[src/rtl/mem_arbiter_pkg.sv]
// Shared memory-port definitions: address type, memory geometry and command record.
// Latency: n/a (types and constants only).
// Backpressure: n/a.
package mem_arbiter_pkg;

    localparam int MEM_SIZE  = 1024;   // memory words
    localparam int MEM_REQS  = 4;      // requesters sharing the memory port
    localparam int MEM_WORD  = 32;     // bits per memory word
    localparam int MEM_BLOCK = 4;      // words per block transfer

    typedef logic [$clog2(MEM_SIZE)-1:0] addr_t;

    // Command record at the default memory geometry, for blocks that talk to the arbiter.
    typedef struct packed {
        logic                                 we;
        addr_t                                addr;
        logic [MEM_BLOCK-1:0][MEM_WORD-1:0]   wdata;
        logic [$clog2(MEM_BLOCK):0]           wr_size;
        logic [$clog2(MEM_REQS)-1:0]          id;
    } mem_cmd_t;

endpackage

[src/rtl/mem_arbiter_if.sv]
// Requester-side and memory-side bus of the memory arbiter.
// Latency: n/a (wires only).
// Backpressure: none; o_gnt is the only accept signal, requests wait for it.
// Ports: slave = arbiter view, master = requesters + memory view.
interface mem_arbiter_if
    import mem_arbiter_pkg::*;
#(
    parameter int NREQ       = MEM_REQS,
    parameter int SIZE       = MEM_WORD,
    parameter int BLOCK_SIZE = MEM_BLOCK,
    parameter int ADDR_SIZE  = $bits(addr_t)
);
    localparam int IDXW = $clog2(NREQ);
    localparam int WSW  = $clog2(BLOCK_SIZE) + 1;

    // requester side
    logic [NREQ-1:0]                             i_req;
    logic [NREQ-1:0]                             i_we;
    logic [NREQ-1:0][ADDR_SIZE-1:0]              i_addr;
    logic [NREQ-1:0][BLOCK_SIZE-1:0][SIZE-1:0]   i_wdata;
    logic [NREQ-1:0][WSW-1:0]                    i_wr_size;
    logic [NREQ-1:0]                             o_gnt;
    logic                                        o_rvalid;
    logic [IDXW-1:0]                             o_rid;
    logic [BLOCK_SIZE-1:0][SIZE-1:0]             o_rdata;
    logic                                        o_err;
    logic [IDXW-1:0]                             o_err_id;

    // memory side
    logic [ADDR_SIZE-1:0]                        o_mem_addr_w;
    logic [BLOCK_SIZE-1:0][SIZE-1:0]             o_mem_data_w;
    logic [WSW-1:0]                              o_mem_wr_size;
    logic                                        o_mem_wr_en;
    logic [ADDR_SIZE-1:0]                        o_mem_addr_r;
    logic [BLOCK_SIZE-1:0][SIZE-1:0]             i_mem_rdata;

    modport slave (
        input  i_req, i_we, i_addr, i_wdata, i_wr_size, i_mem_rdata,
        output o_gnt, o_rvalid, o_rid, o_rdata, o_err, o_err_id,
        output o_mem_addr_w, o_mem_data_w, o_mem_wr_size, o_mem_wr_en, o_mem_addr_r
    );

    modport master (
        output i_req, i_we, i_addr, i_wdata, i_wr_size, i_mem_rdata,
        input  o_gnt, o_rvalid, o_rid, o_rdata, o_err, o_err_id,
        input  o_mem_addr_w, o_mem_data_w, o_mem_wr_size, o_mem_wr_en, o_mem_addr_r
    );

endinterface

[src/rtl/mem_arbiter_rr.sv]
// Round-robin grant among NREQ requesters; search starts at a rotating pointer.
// Latency: grant is combinational in the request cycle; pointer moves at the closing edge.
// Backpressure: none; an unserved request simply waits for the search to reach it.
// Ports: clk, rst (async, active-high), req in, gnt one-hot out, gnt_idx/gnt_vld out.
module rr_arbiter #(
    parameter int NREQ = 4,
    parameter int IDXW = $clog2(NREQ)
) (
    input  logic            clk,
    input  logic            rst,
    input  logic [NREQ-1:0] req,
    output logic [NREQ-1:0] gnt,
    output logic [IDXW-1:0] gnt_idx,
    output logic            gnt_vld
);

    logic [IDXW-1:0] ptr_q;
    logic [IDXW-1:0] cand;

    // First set request at or above the pointer, wrapping; nothing is granted in reset.
    always_comb begin
        gnt     = '0;
        gnt_idx = '0;
        gnt_vld = 1'b0;
        cand    = '0;
        if (!rst) begin
            for (int i = 0; i < NREQ; i++) begin
                cand = IDXW'((int'(ptr_q) + i) % NREQ);
                if (!gnt_vld && req[cand]) begin
                    gnt_vld = 1'b1;
                    gnt_idx = cand;
                end
            end
            if (gnt_vld) begin
                gnt[gnt_idx] = 1'b1;
            end
        end
    end

    // Winner becomes lowest priority next cycle; pointer holds when idle.
    always_ff @(posedge clk or posedge rst) begin
        if (rst) begin
            ptr_q <= '0;
        end else if (gnt_vld) begin
            ptr_q <= (gnt_idx == IDXW'(NREQ - 1)) ? '0 : gnt_idx + IDXW'(1);
        end
    end

endmodule

[src/rtl/mem_arbiter.sv]
// Shares one block-read/block-write memory port among NREQ requesters, round-robin.
// Latency: grant combinational (T), mem access T+1, read data with o_rvalid in T+2.
// Backpressure: none; one command accepted per cycle, requests wait for o_gnt.
// Ports: i_clk, i_rst (async, active-high), bus (requester + memory signals, slave view).
module mem_arbiter
    import mem_arbiter_pkg::*;
#(
    parameter int NREQ       = MEM_REQS,
    parameter int SIZE       = MEM_WORD,
    parameter int BLOCK_SIZE = MEM_BLOCK,
    parameter int DEPTH      = MEM_SIZE,
    parameter int ADDR_SIZE  = $bits(addr_t)
) (
    input  logic          i_clk,
    input  logic          i_rst,
    mem_arbiter_if.slave  bus
);

    localparam int IDXW = $clog2(NREQ);
    localparam int WSW  = $clog2(BLOCK_SIZE) + 1;
    // Wide enough that base + last-word offset can never wrap.
    localparam int BW   = ADDR_SIZE + $clog2(BLOCK_SIZE * SIZE) + 1;
    localparam logic [BW-1:0] LAST_OFS = BW'((BLOCK_SIZE - 1) * SIZE);
    localparam logic [BW-1:0] DEPTH_W  = BW'(DEPTH);

    typedef struct packed {
        logic                            we;
        logic [ADDR_SIZE-1:0]            addr;
        logic [BLOCK_SIZE-1:0][SIZE-1:0] wdata;
        logic [WSW-1:0]                  wr_size;
        logic [IDXW-1:0]                 id;
    } cmd_t;

    logic [NREQ-1:0] gnt;
    logic [IDXW-1:0] gnt_idx;
    logic            gnt_vld;

    rr_arbiter #(.NREQ(NREQ)) u_rr (
        .clk     (i_clk),
        .rst     (i_rst),
        .req     (bus.i_req),
        .gnt     (gnt),
        .gnt_idx (gnt_idx),
        .gnt_vld (gnt_vld)
    );

    assign bus.o_gnt = gnt;

    // Winner's command, size clamped, plus its bounds check.
    cmd_t            sel_cmd;
    logic [BW-1:0]   sel_last;
    logic            sel_in_range;

    always_comb begin
        sel_cmd       = '0;
        sel_cmd.we    = bus.i_we[gnt_idx];
        sel_cmd.addr  = bus.i_addr[gnt_idx];
        sel_cmd.wdata = bus.i_wdata[gnt_idx];
        sel_cmd.wr_size = (bus.i_wr_size[gnt_idx] > WSW'(BLOCK_SIZE)) ?
                          WSW'(BLOCK_SIZE) : bus.i_wr_size[gnt_idx];
        sel_cmd.id    = gnt_idx;
        sel_last      = BW'(sel_cmd.addr) + LAST_OFS;
        sel_in_range  = sel_last < DEPTH_W;
    end

    // Command register: valid for exactly the cycle after its grant.
    cmd_t cmd_q;
    logic cmd_vld_q;
    logic in_range_q;

    always_ff @(posedge i_clk or posedge i_rst) begin
        if (i_rst) begin
            cmd_q      <= '0;
            cmd_vld_q  <= 1'b0;
            in_range_q <= 1'b0;
        end else begin
            cmd_vld_q <= gnt_vld;
            if (gnt_vld) begin
                cmd_q      <= sel_cmd;
                in_range_q <= sel_in_range;
            end
        end
    end

    // Enables come straight off the command flops, so reset kills an uncommitted write at once.
    logic wr_issue;
    logic rd_issue;

    assign wr_issue = cmd_vld_q && cmd_q.we && in_range_q && (cmd_q.wr_size != '0);
    assign rd_issue = cmd_vld_q && !cmd_q.we && in_range_q;

    assign bus.o_mem_wr_en   = wr_issue;
    assign bus.o_mem_addr_w  = cmd_q.addr;
    assign bus.o_mem_data_w  = cmd_q.wdata;
    assign bus.o_mem_wr_size = cmd_q.wr_size;
    assign bus.o_mem_addr_r  = cmd_q.addr;
    assign bus.o_err         = cmd_vld_q && !in_range_q;
    assign bus.o_err_id      = cmd_q.id;

    // Read response stage; data holds between pulses.
    logic                            rvalid_q;
    logic [IDXW-1:0]                 rid_q;
    logic [BLOCK_SIZE-1:0][SIZE-1:0] rdata_q;

    always_ff @(posedge i_clk or posedge i_rst) begin
        if (i_rst) begin
            rvalid_q <= 1'b0;
            rid_q    <= '0;
            rdata_q  <= '0;
        end else begin
            rvalid_q <= rd_issue;
            if (rd_issue) begin
                rid_q   <= cmd_q.id;
                rdata_q <= bus.i_mem_rdata;
            end
        end
    end

    assign bus.o_rvalid = rvalid_q;
    assign bus.o_rid    = rid_q;
    assign bus.o_rdata  = rdata_q;

endmodule

[src/flat_wrapper.sv]
// flat-port wrapper written by rule: the top's interface ports become plain ports
module mem_arbiter_flat import mem_arbiter_pkg::*;
#(
    parameter int NREQ       = MEM_REQS,
    parameter int SIZE       = MEM_WORD,
    parameter int BLOCK_SIZE = MEM_BLOCK,
    parameter int DEPTH      = MEM_SIZE,
    parameter int ADDR_SIZE  = $bits(addr_t)
)
  (i_clk, i_rst, bus_i_req, bus_i_we, bus_i_addr, bus_i_wdata, bus_i_wr_size, bus_i_mem_rdata, bus_o_gnt, bus_o_rvalid, bus_o_rid, bus_o_rdata, bus_o_err, bus_o_err_id, bus_o_mem_addr_w, bus_o_mem_data_w, bus_o_mem_wr_size, bus_o_mem_wr_en, bus_o_mem_addr_r);
  mem_arbiter_if #(.NREQ(NREQ), .SIZE(SIZE), .BLOCK_SIZE(BLOCK_SIZE), .ADDR_SIZE(ADDR_SIZE)) bus_i ();
  input  logic i_clk;
  input  logic i_rst;
  input wire logic [$bits(bus_i.i_req)-1:0] bus_i_req;
  input wire logic [$bits(bus_i.i_we)-1:0] bus_i_we;
  input wire logic [$bits(bus_i.i_addr)-1:0] bus_i_addr;
  input wire logic [$bits(bus_i.i_wdata)-1:0] bus_i_wdata;
  input wire logic [$bits(bus_i.i_wr_size)-1:0] bus_i_wr_size;
  input wire logic [$bits(bus_i.i_mem_rdata)-1:0] bus_i_mem_rdata;
  output wire logic [$bits(bus_i.o_gnt)-1:0] bus_o_gnt;
  output wire logic [$bits(bus_i.o_rvalid)-1:0] bus_o_rvalid;
  output wire logic [$bits(bus_i.o_rid)-1:0] bus_o_rid;
  output wire logic [$bits(bus_i.o_rdata)-1:0] bus_o_rdata;
  output wire logic [$bits(bus_i.o_err)-1:0] bus_o_err;
  output wire logic [$bits(bus_i.o_err_id)-1:0] bus_o_err_id;
  output wire logic [$bits(bus_i.o_mem_addr_w)-1:0] bus_o_mem_addr_w;
  output wire logic [$bits(bus_i.o_mem_data_w)-1:0] bus_o_mem_data_w;
  output wire logic [$bits(bus_i.o_mem_wr_size)-1:0] bus_o_mem_wr_size;
  output wire logic [$bits(bus_i.o_mem_wr_en)-1:0] bus_o_mem_wr_en;
  output wire logic [$bits(bus_i.o_mem_addr_r)-1:0] bus_o_mem_addr_r;
  assign bus_i.i_req = bus_i_req;
  assign bus_i.i_we = bus_i_we;
  assign bus_i.i_addr = bus_i_addr;
  assign bus_i.i_wdata = bus_i_wdata;
  assign bus_i.i_wr_size = bus_i_wr_size;
  assign bus_i.i_mem_rdata = bus_i_mem_rdata;
  assign bus_o_gnt = bus_i.o_gnt;
  assign bus_o_rvalid = bus_i.o_rvalid;
  assign bus_o_rid = bus_i.o_rid;
  assign bus_o_rdata = bus_i.o_rdata;
  assign bus_o_err = bus_i.o_err;
  assign bus_o_err_id = bus_i.o_err_id;
  assign bus_o_mem_addr_w = bus_i.o_mem_addr_w;
  assign bus_o_mem_data_w = bus_i.o_mem_data_w;
  assign bus_o_mem_wr_size = bus_i.o_mem_wr_size;
  assign bus_o_mem_wr_en = bus_i.o_mem_wr_en;
  assign bus_o_mem_addr_r = bus_i.o_mem_addr_r;
  mem_arbiter #(.NREQ(NREQ), .SIZE(SIZE), .BLOCK_SIZE(BLOCK_SIZE), .DEPTH(DEPTH), .ADDR_SIZE(ADDR_SIZE)) u_core (.i_clk(i_clk), .i_rst(i_rst), .bus(bus_i));
endmodule
[config.mk]
export PLATFORM = asap7
export DESIGN_NAME = mem_arbiter_flat
export DESIGN_NICKNAME = d
export VERILOG_FILES = /design/src/rtl/mem_arbiter_pkg.sv /design/src/rtl/mem_arbiter_if.sv /design/src/rtl/mem_arbiter_rr.sv /design/src/rtl/mem_arbiter.sv /design/src/flat_wrapper.sv
export SDC_FILE = /design/constraint.sdc
export NUM_CORES = 1
export LEC_CHECK = 0
export BUFFER_PORTS_ARGS = -buffer_cell BUFx2_ASAP7_75t_R
export CAP_MARGIN = 30
export CELL_PAD_IN_SITES_DETAIL_PLACEMENT = 1
export CELL_PAD_IN_SITES_GLOBAL_PLACEMENT = 1
export CORE_AREA = 1.5 1.5 32.7 32.9
export CORNER = BC
export CTS_BUF_LIST = BUFx4_ASAP7_75t_R
export DETAILED_ROUTE_END_ITERATION = 8
export DIE_AREA = 0 0 34.2 34.4
export GPL_ROUTABILITY_DRIVEN = 0
export MAX_ROUTING_LAYER = M5
export PLACE_DENSITY = 0.69
export SYNTH_ARGS = -nofsm -noshare
export SYNTH_HDL_FRONTEND = slang
export SYNTH_SLANG_ARGS = --single-unit
export TNS_END_PERCENT = 100
[constraint.sdc]
# times in ps, capacitances in fF
create_clock -name i_clk -period 921 [get_ports i_clk]
set_input_delay 46.05 -clock i_clk [delete_from_list [all_inputs] [get_ports i_clk]]
set_output_delay 46.05 -clock i_clk [all_outputs]
set_load 2 [all_outputs]
==> results of run 1 <==
[tightest hold or removal path, stage by stage]
cell     delay (ps)
BUFx2            11
AO21x1           14
AO221x1          16
OA21x2           12
[path summary, 6_finish.rpt]
| check | start | endpoint | slack, ps | depth (start not counted) |
|---|---|---|---|---|
| min in group asynchronous | i_rst | u_core.bus.o_mem_data_w[84]$_DFFE_PP0P_ | 17 | 5 |
| hold / removal | bus_i_wdata[461] | u_core.bus.o_mem_data_w[77]$_DFFE_PP0P_ | 7 | 4 |
| setup reg to reg | u_core.u_rr.ptr_q[1]$_DFFE_PP0P_ | u_core.bus.o_mem_data_w[40]$_DFFE_PP0P_ | 488 | 9 |
| setup / recovery | u_core.u_rr.ptr_q[1]$_DFFE_PP0P_ | u_core.bus.o_mem_data_w[40]$_DFFE_PP0P_ | 488 | 9 |
| max in group asynchronous | i_rst | u_core.bus.o_rdata[97]$_DFFE_PP0P_ | 629 | 8 |
| hold reg to reg | u_core.bus.o_mem_addr_r[8]$_DFFE_PP0P_ | u_core.bus.o_mem_addr_r[8]$_DFFE_PP0P_ | 39 | 1 |
[power groups by stage]
| stage | combinational, uW | sequential [uW] | clock (uW) |
|---|---|---|---|
| 2_1_floorplan | 850 | 798 | 0 |
| 3_3_place_gp | 1170 | 788 | 0 |
| 3_5_place_dp | 1170 | 791 | 0 |
| 4_1_cts | 1250 | 780 | 390 |
| 5_1_grt | 1320 | 791 | 408 |
| 6_report | 1270 | 783 | 386 |
[cells in the mapped netlist]
cell	n	share of area [%]
NOR2x1	4	0.14
OR2x2	133	4.8
AOI21x1	6	0.29
AO22x2	2	0.12
AO222x2	2	0.14
INVx1	285	5.1
TIEHIx1	1	0.018
BUFx3	6	0.22
OR4x1	1	0.042
XNOR2x2	1	0.066
OA211x2	6	0.29
BUFx12f	1	0.11
OAI21x1	4	0.19
BUFx4f	12	0.58
AND2x2	140	5.0
BUFx2	262	7.9
AO221x1	137	8.2
NAND2x1	10	0.36
AO21x1	288	10
AND2x4	2	0.12
OA21x2	266	11
AO32x1	1	0.048
OR3x1	3	0.11
DFFASRHQNx1	279	44
OA31x2	1	0.090
AOI211x1	2	0.14
AOI221x1	1	0.084
INVx2	1	0.024
AOI22x1	1	0.060
AND3x1	4	0.14
BUFx6f	9	0.54
[cells by family (layout without fill, tap and decap cells)]
kind of cell              Yosys count  after routing  synth area share, %
other                               1            279               0.0180
buffers and inverters             576           1920                 14.5
AOI/OAI and AO/OA                 717            717                 31.2
and+or+nand+nor                   297            297                 10.7
xor gates and xnor gates            1              1               0.0660
DFF                               279            279                 43.5
[sequential cells by signal, indices dropped and copies added (netlist names)]
signal,count
u_core.bus.o_rvalid,1
u_core.bus.o_mem_wr_size,3
u_core.bus.o_mem_data_w,128
u_core.cmd_vld_q,1
u_core.bus.o_rid,2
u_core.cmd_q,1
u_core.bus.o_rdata,128
u_core.bus.o_mem_addr_r,10
u_core.u_rr.ptr_q,2
u_core.bus.o_err_id,2
u_core.in_range_q,1
[through the flow]
stage / instances / power [uW] / area [um2] / setup WS [ps]
after floorplan: 2149 / 1650 / 255 / 22.1
after global placement: 3151 / 1960 / 315 / 526
after detailed placement: 3153 / 1960 / 316 / 520
after CTS: 3764 / 2420 / 362 / 509
after global routing: 3781 / 2520 / 365 / 484
final: 3781 / 2440 / 365 / 488
[cell type report]
type,count,area (um2),share of cell area (%)
Clock buffer,78,7.96,2.18
Clock inverter,7,0.467,0.128
Inverter,286,12.6,3.46
Multi-Input combinational cell,1015,102,28.0
Sequential cell,279,106,29.0
Tap cell,288,8.40,2.30
Tie cell,279,12.2,3.34
Timing Repair Buffer,1549,115,31.6
[metal layers]
metal  global-route usage [%]  routed length (um)
M4                       8.15                2230
M6                          -                   0
M2                       25.6                4180
M7                          -                   0
M5                       5.03                 907
M3                       22.4                5370
[timing repair]
action | in CTS | in global routing
hold endpoints to repair | 294 | 14
hold buffers | 526 | 12
setup endpoints to repair | 0 | 0
==> run metrics, run 1 <==
worst skew pair latency=79 ps; IO Pins=992; most frequent cells in the layout=BUFx2, AO21x1, INVx1; Num CTS Buffers=53; CTS Root Cell=BUFx4; Yosys cell types=31; violated checks=slew limit; DRC viols=0; global-route wire length before repair=17,200 um; Worst-path clk slew=14 ps; Global Route Usage Sum=16.0%; GR Overflow Total=0; fin crit share=47.0%; switching pwr=880 uW; hold_ws=6.82 ps; IO Port Bufs=991; buffers and inverters on the worst path=4; via count=26.5k; initial core utilization=25.1%; clock buffer depth=3; maximum operating frequency=2.31 GHz; critical path class=flop to flop; H-tree depth=2; unrepaired setup endpoints after global routing=false; Avg Cell Area, Syn=0.130 um2; Layout area overhead=50.1%; pwr dens=6700 mW/mm2; Leakage=0.186 uW; slowest stage delay, CP=58 ps; Core Area=967 um2; DR pass1 iterations=5; Slew headroom=-1.68%; final hold vios=0; clock share of power=15.8%; die area=0.00118 mm2; sequential area share after synthesis=43.5%; CP startpoint kind=flop; Post-Synthesis Cells=1,871; # resized after CTS=0; max cap viols=0; Avg Vias per Cell=7.00; proportion of layout cells with a drive suffix above 1=62.8%; Post-CTS Setup Inserts=0; Worst path slowest cell=DFFASRHQNx1; Fillers=6,374; CTS tree=done; family with the most delay on the worst path=compound AO/OA/AOI/OAI gates; die width=34.2 um; max-slew violation count=13; crit path capture type=flop; largest net degree at the start of global routing=140; Logic pwr share=52.2%; Cell Area, Synth=243 um2; status=finished, violations left; cell mode on critical path=AO221x1; worst path cell trace=INVx2 > AO221x1 > AO21x2 > BUFx6f > BUFx16f > AO21x1 > AO221x1 > BUFx2 > OA21x2; ANT cells=0; Slew @ Worst Pin=325 ps; Crit path required time=991 ps; row cnt=115; Worst IR Drop VDD=0.00170 V; initial drt markers=654; antenna viol nets, final=0; DR WL/cell=3.36 um; Pint=1560 uW; layout net count=4,165; Seq pwr share=32.0%; vias in the first global route=24.3k; setup violators final=0; Total Wirelength=12,700 um; hpwl dp=9380 um; HP Class=primary input to flop; total number of yosys warnings=1; switching share of total power=36.0%; crit path time final=433 ps; Critical Path AT=503 ps; total clock sinks=279; DIE HEIGHT=34.4 um; post-layout util=37.7%; FF+latch count, synth=279; worst-path fanout max=71; worst setup skew after layout=8.50 ps; Setup TNS Final=0 ps; commonest non-fill, non-tap cell in the layout=BUFx2
Power figures use the tool's default switching activity.
==> inputs of run 2 (changes only) <==
--- a/config.mk
+++ b/config.mk
@@ -16,7 +16,7 @@
 export DIE_AREA = 0 0 34.2 34.4
 export GPL_ROUTABILITY_DRIVEN = 0
 export MAX_ROUTING_LAYER = M5
-export PLACE_DENSITY = 0.69
+export PLACE_DENSITY = 0.67
 export SYNTH_ARGS = -nofsm -noshare
 export SYNTH_HDL_FRONTEND = slang
 export SYNTH_SLANG_ARGS = --single-unit
==> constraint.sdc (replaced) <==
# times in ps, capacitances in fF
create_clock -name i_clk -period 410 [get_ports i_clk]
set_input_delay 20.5 -clock i_clk [delete_from_list [all_inputs] [get_ports i_clk]]
set_output_delay 20.5 -clock i_clk [all_outputs]
set_load 2 [all_outputs]
==> run 2 against run 1 <==
The flow now finishes without violations. Global-route usage increased by 0.40 points. Final area increased by 16%. Count of clock-buffer cells in the layout decreased by 5. Final cell count increased by 22%. Fmax increased by 25%. Sequential cell count unchanged. Power increased to 2.6 times the previous value. First-iteration DRC count increased by 8.9%. Worst hold slack improved by 0.80 ps. Core utilization increased by 6.0 points. Via count increased by 17%. Largest cell class unchanged.
==> run metrics, run 2 (same netlist as run 1, synthesis figures left out) <==
Total Wirelength=14,600 um; final hold vios=0; DRC viols=0; sequential cell area=106 um2; max-slew violation count=0; setup violators final=0; switching pwr=2260 uW; worst-path fanout max=59; Num CTS Buffers=51; global-route wire length before repair=17,700 um; Worst Reg-to-Reg Cells=11; ANT cells=0; IO Port Bufs=991; hold_sp=bus_i_wdata[9]; Fillers=7,031; Logic pwr share=57.5%; status=finished clean; pwr dens=14,700 mW/mm2; HP Class=primary input to flop; initial core utilization=25.1%; # resized after CTS=0; DR pass1 iterations=5; layout net count=4,975; Leakage=0.231 uW; critical path class=flop to flop; Worst-path clk slew=15 ps; Layout area overhead=74.2%; Crit path required time=473 ps; commonest non-fill, non-tap cell in the layout=BUFx2; CTS tree=done; max cap viols=0; Placement Setup Slack=126 ps; family with the most delay on the worst path=compound AO/OA/AOI/OAI gates; crit path capture type=flop; Slew @ Worst Pin=212 ps; Worst path slowest cell=DFFASRHQNx1; Seq pwr share=28.5%; Critical Path AT=411 ps; die area=0.00118 mm2; Crit Reg-Reg Endpoint=u_core.bus.o_mem_data_w[40]$_DFFE_PP0P_; Setup crit start=u_core.u_rr.ptr_q[1]$_DFFE_PP0P_; Setup TNS Final=0 ps; clock share of power=14.0%; Global Route Usage Sum=16.4%; Crit. path cell count=11; CP startpoint kind=flop; initial drt markers=712; slowest stage delay, CP=57 ps; die width=34.2 um; CTS Root Cell=BUFx4; row cnt=115; fin crit share=84.7%; cell mode on critical path=BUFx2; most frequent cells in the layout=BUFx2, AO21x1, INVx1; worst skew pair latency=80 ps; CP endpoint=u_core.bus.o_mem_data_w[40]$_DFFE_PP0P_; GR Overflow Total=0; buffers and inverters on the worst path=5; hpwl dp=9620 um; fin worst setup slack=62.6 ps; crit path time final=347 ps; switching share of total power=36.2%; DIE HEIGHT=34.4 um; Pint=3970 uW; IO Pins=992; unrepaired setup endpoints after global routing=false; vias in the first global route=24.7k; worst path cell trace=INVx2 > AO221x1 > AOI21x1 > BUFx6f > AND2x2 > AO21x1 > AO221x1 > BUFx2 > BUFx2 > OA21x2 > BUFx2; DR WL/cell=3.17 um; proportion of layout cells with a drive suffix above 1=69.9%; Post-CTS Setup Inserts=0; via count=30.9k; Core Area=967 um2; antenna viol nets, final=0; worst setup skew after layout=6.88 ps; total clock sinks=279; largest net degree at the start of global routing=96; Slew headroom=33.6%; hold buffers post-CTS=656; maximum operating frequency=2.88 GHz; Worst IR Drop VDD=0.00420 V; Avg Vias per Cell=6.73; clock buffer depth=3; footprint of the multi-input gates=102 um2; origin of the critical flop-to-flop path=u_core.u_rr.ptr_q[1]$_DFFE_PP0P_; FF-to-FF setup slack=63 ps; H-tree depth=2
==> run 2: routing by layer <==
metal | vias up | GRT usage (%) | wire [um]
M7 | - | - | 0
M6 | 0 | - | 0
M5 | 0 | 5.61 | 1040
M4 | 698 | 8.49 | 2470
M3 | 3141 | 22.7 | 6470
M2 | 16474 | 25.9 | 4600
M1 | 10617 | - | -
==> run 2: worst min-delay path by stage <==
stage | endpoint | slack [ps] | cells past startpoint
3_5_place_dp | u_core.bus.o_mem_addr_r[6]$_DFFE_PP0P_ | 36 | 2
4_1_cts | u_core.bus.o_rdata[31]$_DFFE_PP0P_ | -38 | 3
2_1_floorplan | u_core.bus.o_mem_addr_r[7]$_DFFE_PP0P_ | 34 | 3
3_3_place_gp | u_core.bus.o_mem_addr_r[6]$_DFFE_PP0P_ | 36 | 2
6_report | u_core.bus.o_mem_data_w[9]$_DFFE_PP0P_ | 8 | 6
5_1_grt | u_core.bus.o_rdata[127]$_DFFE_PP0P_ | -3 | 6
==> run 2: area by class of cell <==
type / instances / share of cell area [%]
timing repair buffer: 2361 / 41.0
sequential: 279 / 25.0
multi-input combinational: 1015 / 24.1
inverter: 286 / 2.99
tie: 279 / 2.88
tap: 288 / 1.98
clock buffer: 73 / 1.76
clock inverter: 16 / 0.241
==> run 2: worst min-delay path: stages <==
cell and delay, ps:
BUFx2 11, AO21x1 14, AO221x1 16, BUFx2 14, OA21x2 11, BUFx2 12
==> run 2: power by group through the flow <==
stage,Sequential [uW],Clock [uW],Combinational (uW)
final,1780,871,3580
after global routing,1790,915,3700
after CTS,1750,862,3080
after detailed placement,1780,0,2630
after global placement,1770,0,2620
after floorplan,1770,0,1910
==> run 2: stage by stage <==
| stage | total power (uW) | hold WS [ps] | cell area [um2] | std cells | util [%] |
|---|---|---|---|---|---|
| 6_report | 6230 | 7.62 | 423 | 4597 | 43.8 |
| 5_1_grt | 6400 | -2.84 | 423 | 4597 | 43.8 |
| 4_1_cts | 5690 | -38.4 | 374 | 3922 | 38.7 |
| 3_3_place_gp | 4390 | 36.4 | 318 | 3176 | 32.8 |
| 3_5_place_dp | 4400 | 36.2 | 318 | 3177 | 32.9 |
| 2_1_floorplan | 3680 | 34.3 | 255 | 2149 | - |
==> inputs of run 3 (changes only) <==
--- a/config.mk
+++ b/config.mk
@@ -16,7 +16,7 @@
 export DIE_AREA = 0 0 34.2 34.4
 export GPL_ROUTABILITY_DRIVEN = 0
 export MAX_ROUTING_LAYER = M5
-export PLACE_DENSITY = 0.67
+export PLACE_DENSITY = 0.69
 export SYNTH_ARGS = -nofsm -noshare
 export SYNTH_HDL_FRONTEND = slang
 export SYNTH_SLANG_ARGS = --single-unit
==> constraint.sdc (replaced) <==
# times in ps, capacitances in fF
create_clock -name i_clk -period 300 [get_ports i_clk]
set_input_delay 15 -clock i_clk [delete_from_list [all_inputs] [get_ports i_clk]]
set_output_delay 15 -clock i_clk [all_outputs]
set_load 2 [all_outputs]
==> run 3 against run 2 <==
The run now ends with hold timing, setup timing unresolved. Clock power up 38%. Via count up 3.7%. Register-to-register slack lost 140 ps. Fmax down 8.1%. Count of clock-buffer cells in the layout down 1. Wire length increased by 6.9%. Final area is 2.6% higher. First-iteration DRC count is 24% higher. Sequential power is 38% higher. Global-route usage is 0.37 points higher. Non-clock buffer count is 128 higher. Critical path type unchanged. Critical endpoint is now u_core.bus.o_mem_data_w[22]$_DFFE_PP0P_.
==> run metrics, run 3 (same netlist as run 1, synthesis figures left out) <==
Total Wirelength=15,600 um; M3 wire length=7110 um; pwr dens=19,700 mW/mm2; M2 Wirelength=4490 um; DR WL/cell=3.30 um; HP Class=primary input to flop; CTS tree=done; hold_ws=-20.6 ps; DRC viols=0; Worst IR Drop VDD=0.00570 V; buffers and inverters on the worst path=5; status=finished, violations left; GR Overflow Total=0; total clock sinks=279; Total Power=8550 uW; hpwl dp=9600 um; worst setup skew after layout=5.75 ps; Slew headroom=5.92%; die width=34.2 um; row cnt=115; Crit path required time=373 ps; Worst path slowest cell=DFFASRHQNx1; ANT cells=0; clock buffer depth=3; proportion of layout cells with a drive suffix above 1=70.7%; CTS Root Cell=BUFx4; Core Area=967 um2; crit path time final=378 ps; Global Route Usage Sum=16.8%; worst path cell trace=INVx2 > AO221x1 > AOI21x1 > BUFx3 > BUFx24 > AND2x4 > AO21x1 > AO221x1 > BUFx2 > OA21x2 > BUFx2; maximum operating frequency=2.65 GHz; IO Pins=992; Layout area overhead=78.6%; global-route wire length before repair=18,000 um; most frequent cells in the layout=BUFx2, AO21x1, INVx1; Critical Path AT=451 ps; Worst-path clk slew=13 ps; violated checks=hold timing, setup timing; worst-path fanout max=84; DIE HEIGHT=34.4 um; Placement Setup Slack=27.5 ps; CP startpoint kind=flop; max cap viols=0; fin worst setup slack=-77.9 ps; via count=32.1k; WL M4=2870 um; crit path capture type=flop; FF-to-FF setup slack=-78 ps; Num CTS Buffers=53; commonest non-fill, non-tap cell in the layout=BUFx2; H-tree depth=2; DR pass1 iterations=4; family with the most delay on the worst path=buffers and inverters; IO Port Bufs=991; setup violators final=73; initial core utilization=25.1%; antenna viol nets, final=0; die area=0.00118 mm2; Avg Vias per Cell=6.79; final hold vios=53; Slew @ Worst Pin=301 ps; fin crit share=126%; layout net count=5,106; Leakage=0.236 uW; largest net degree at the start of global routing=97; critical path class=flop to flop; worst skew pair latency=78 ps; initial drt markers=885; vias in the first global route=25.1k; max-slew violation count=0; slowest stage delay, CP=56 ps
-- run 3: changes by cell type in the layout (fill, tap and decap cells not counted), sizes merged --
cell	previous run	this run
AND2	142	143
INV	302	301
BUF	2434	2561
-- run 3: what timing repair did --
item                                    CTS  global route
cloned                                    1             0
resized for setup                         5             7
setup buffers                             7             4
endpoints found under the setup margin    3            92
hold buffers                            658           788
endpoints found under the hold margin   369           191
pin swaps                                 4             7
-- run 3: where the power goes --
| part | switching [uW] | internal [uW] |
|---|---|---|
| registers | 237 | 2210 |
| logic | 2310 | 2600 |
| clock network | 613 | 584 |
| total | 3160 | 5390 |
-- run 3: worst reg2reg max path: cells and delay by family, from the launching register on --
kind / cells / stage delay, ps
simple gates: 1 / 149
compound gates: 5 / 84
flops: 1 / 56
buf+inv: 5 / 85
-- run 3: path summary, 6_finish.rpt --
kind	startpoint	end	depth (start not counted)
setup / recovery	u_core.u_rr.ptr_q[1]$_DFFE_PP0P_	u_core.bus.o_mem_data_w[22]$_DFFE_PP0P_	11
hold / removal	bus_i_wdata[15]	u_core.bus.o_mem_data_w[15]$_DFFE_PP0P_	4
setup reg to reg	u_core.u_rr.ptr_q[1]$_DFFE_PP0P_	u_core.bus.o_mem_data_w[22]$_DFFE_PP0P_	11
hold reg to reg	u_core.bus.o_mem_wr_size[2]$_DFFE_PP0P_	u_core.bus.o_mem_wr_size[2]$_DFFE_PP0P_	1
max in group asynchronous	i_rst	u_core.bus.o_rdata[13]$_DFFE_PP0P_	10
min in group asynchronous	i_rst	u_core.bus.o_mem_data_w[99]$_DFFE_PP0P_	8
-- run 3: area by class of cell --
cell class / instances / area [um2]
Fill cell: 7149 / 533
Timing Repair Buffer: 2489 / 184
Sequential cell: 279 / 106
Multi-Input combinational cell: 1016 / 103
Inverter: 286 / 12.7
Tie cell: 279 / 12.2
Tap cell: 288 / 8.40
Clock buffer: 72 / 7.35
Clock inverter: 15 / 0.948
-- run 3: metrics by stage --
step	hold slack (ps)	utilization (%)	cells	area (um2)	TNS (ps)
detailed placement	23.4	33.0	3179	319	0
finish	-20.6	44.9	4724	434	-3388
CTS	-44.3	38.9	3932	376	0
global placement	23.6	33.0	3179	319	0
floorplan	28.8	-	2149	255	0
global route	-28.7	44.9	4724	434	-2941
-- run 3: layer usage --
| metal | GRT usage, % | vias to the layer above | part of all wire [%] |
|---|---|---|---|
| M1 | - | 10876 | - |
| M6 | - | 0 | 0 |
| M5 | 5.51 | 0 | 7.2 |
| M2 | 25.4 | 16973 | 29 |
| M7 | - | - | 0 |
| M4 | 9.49 | 733 | 18 |
| M3 | 23.7 | 3507 | 46 |
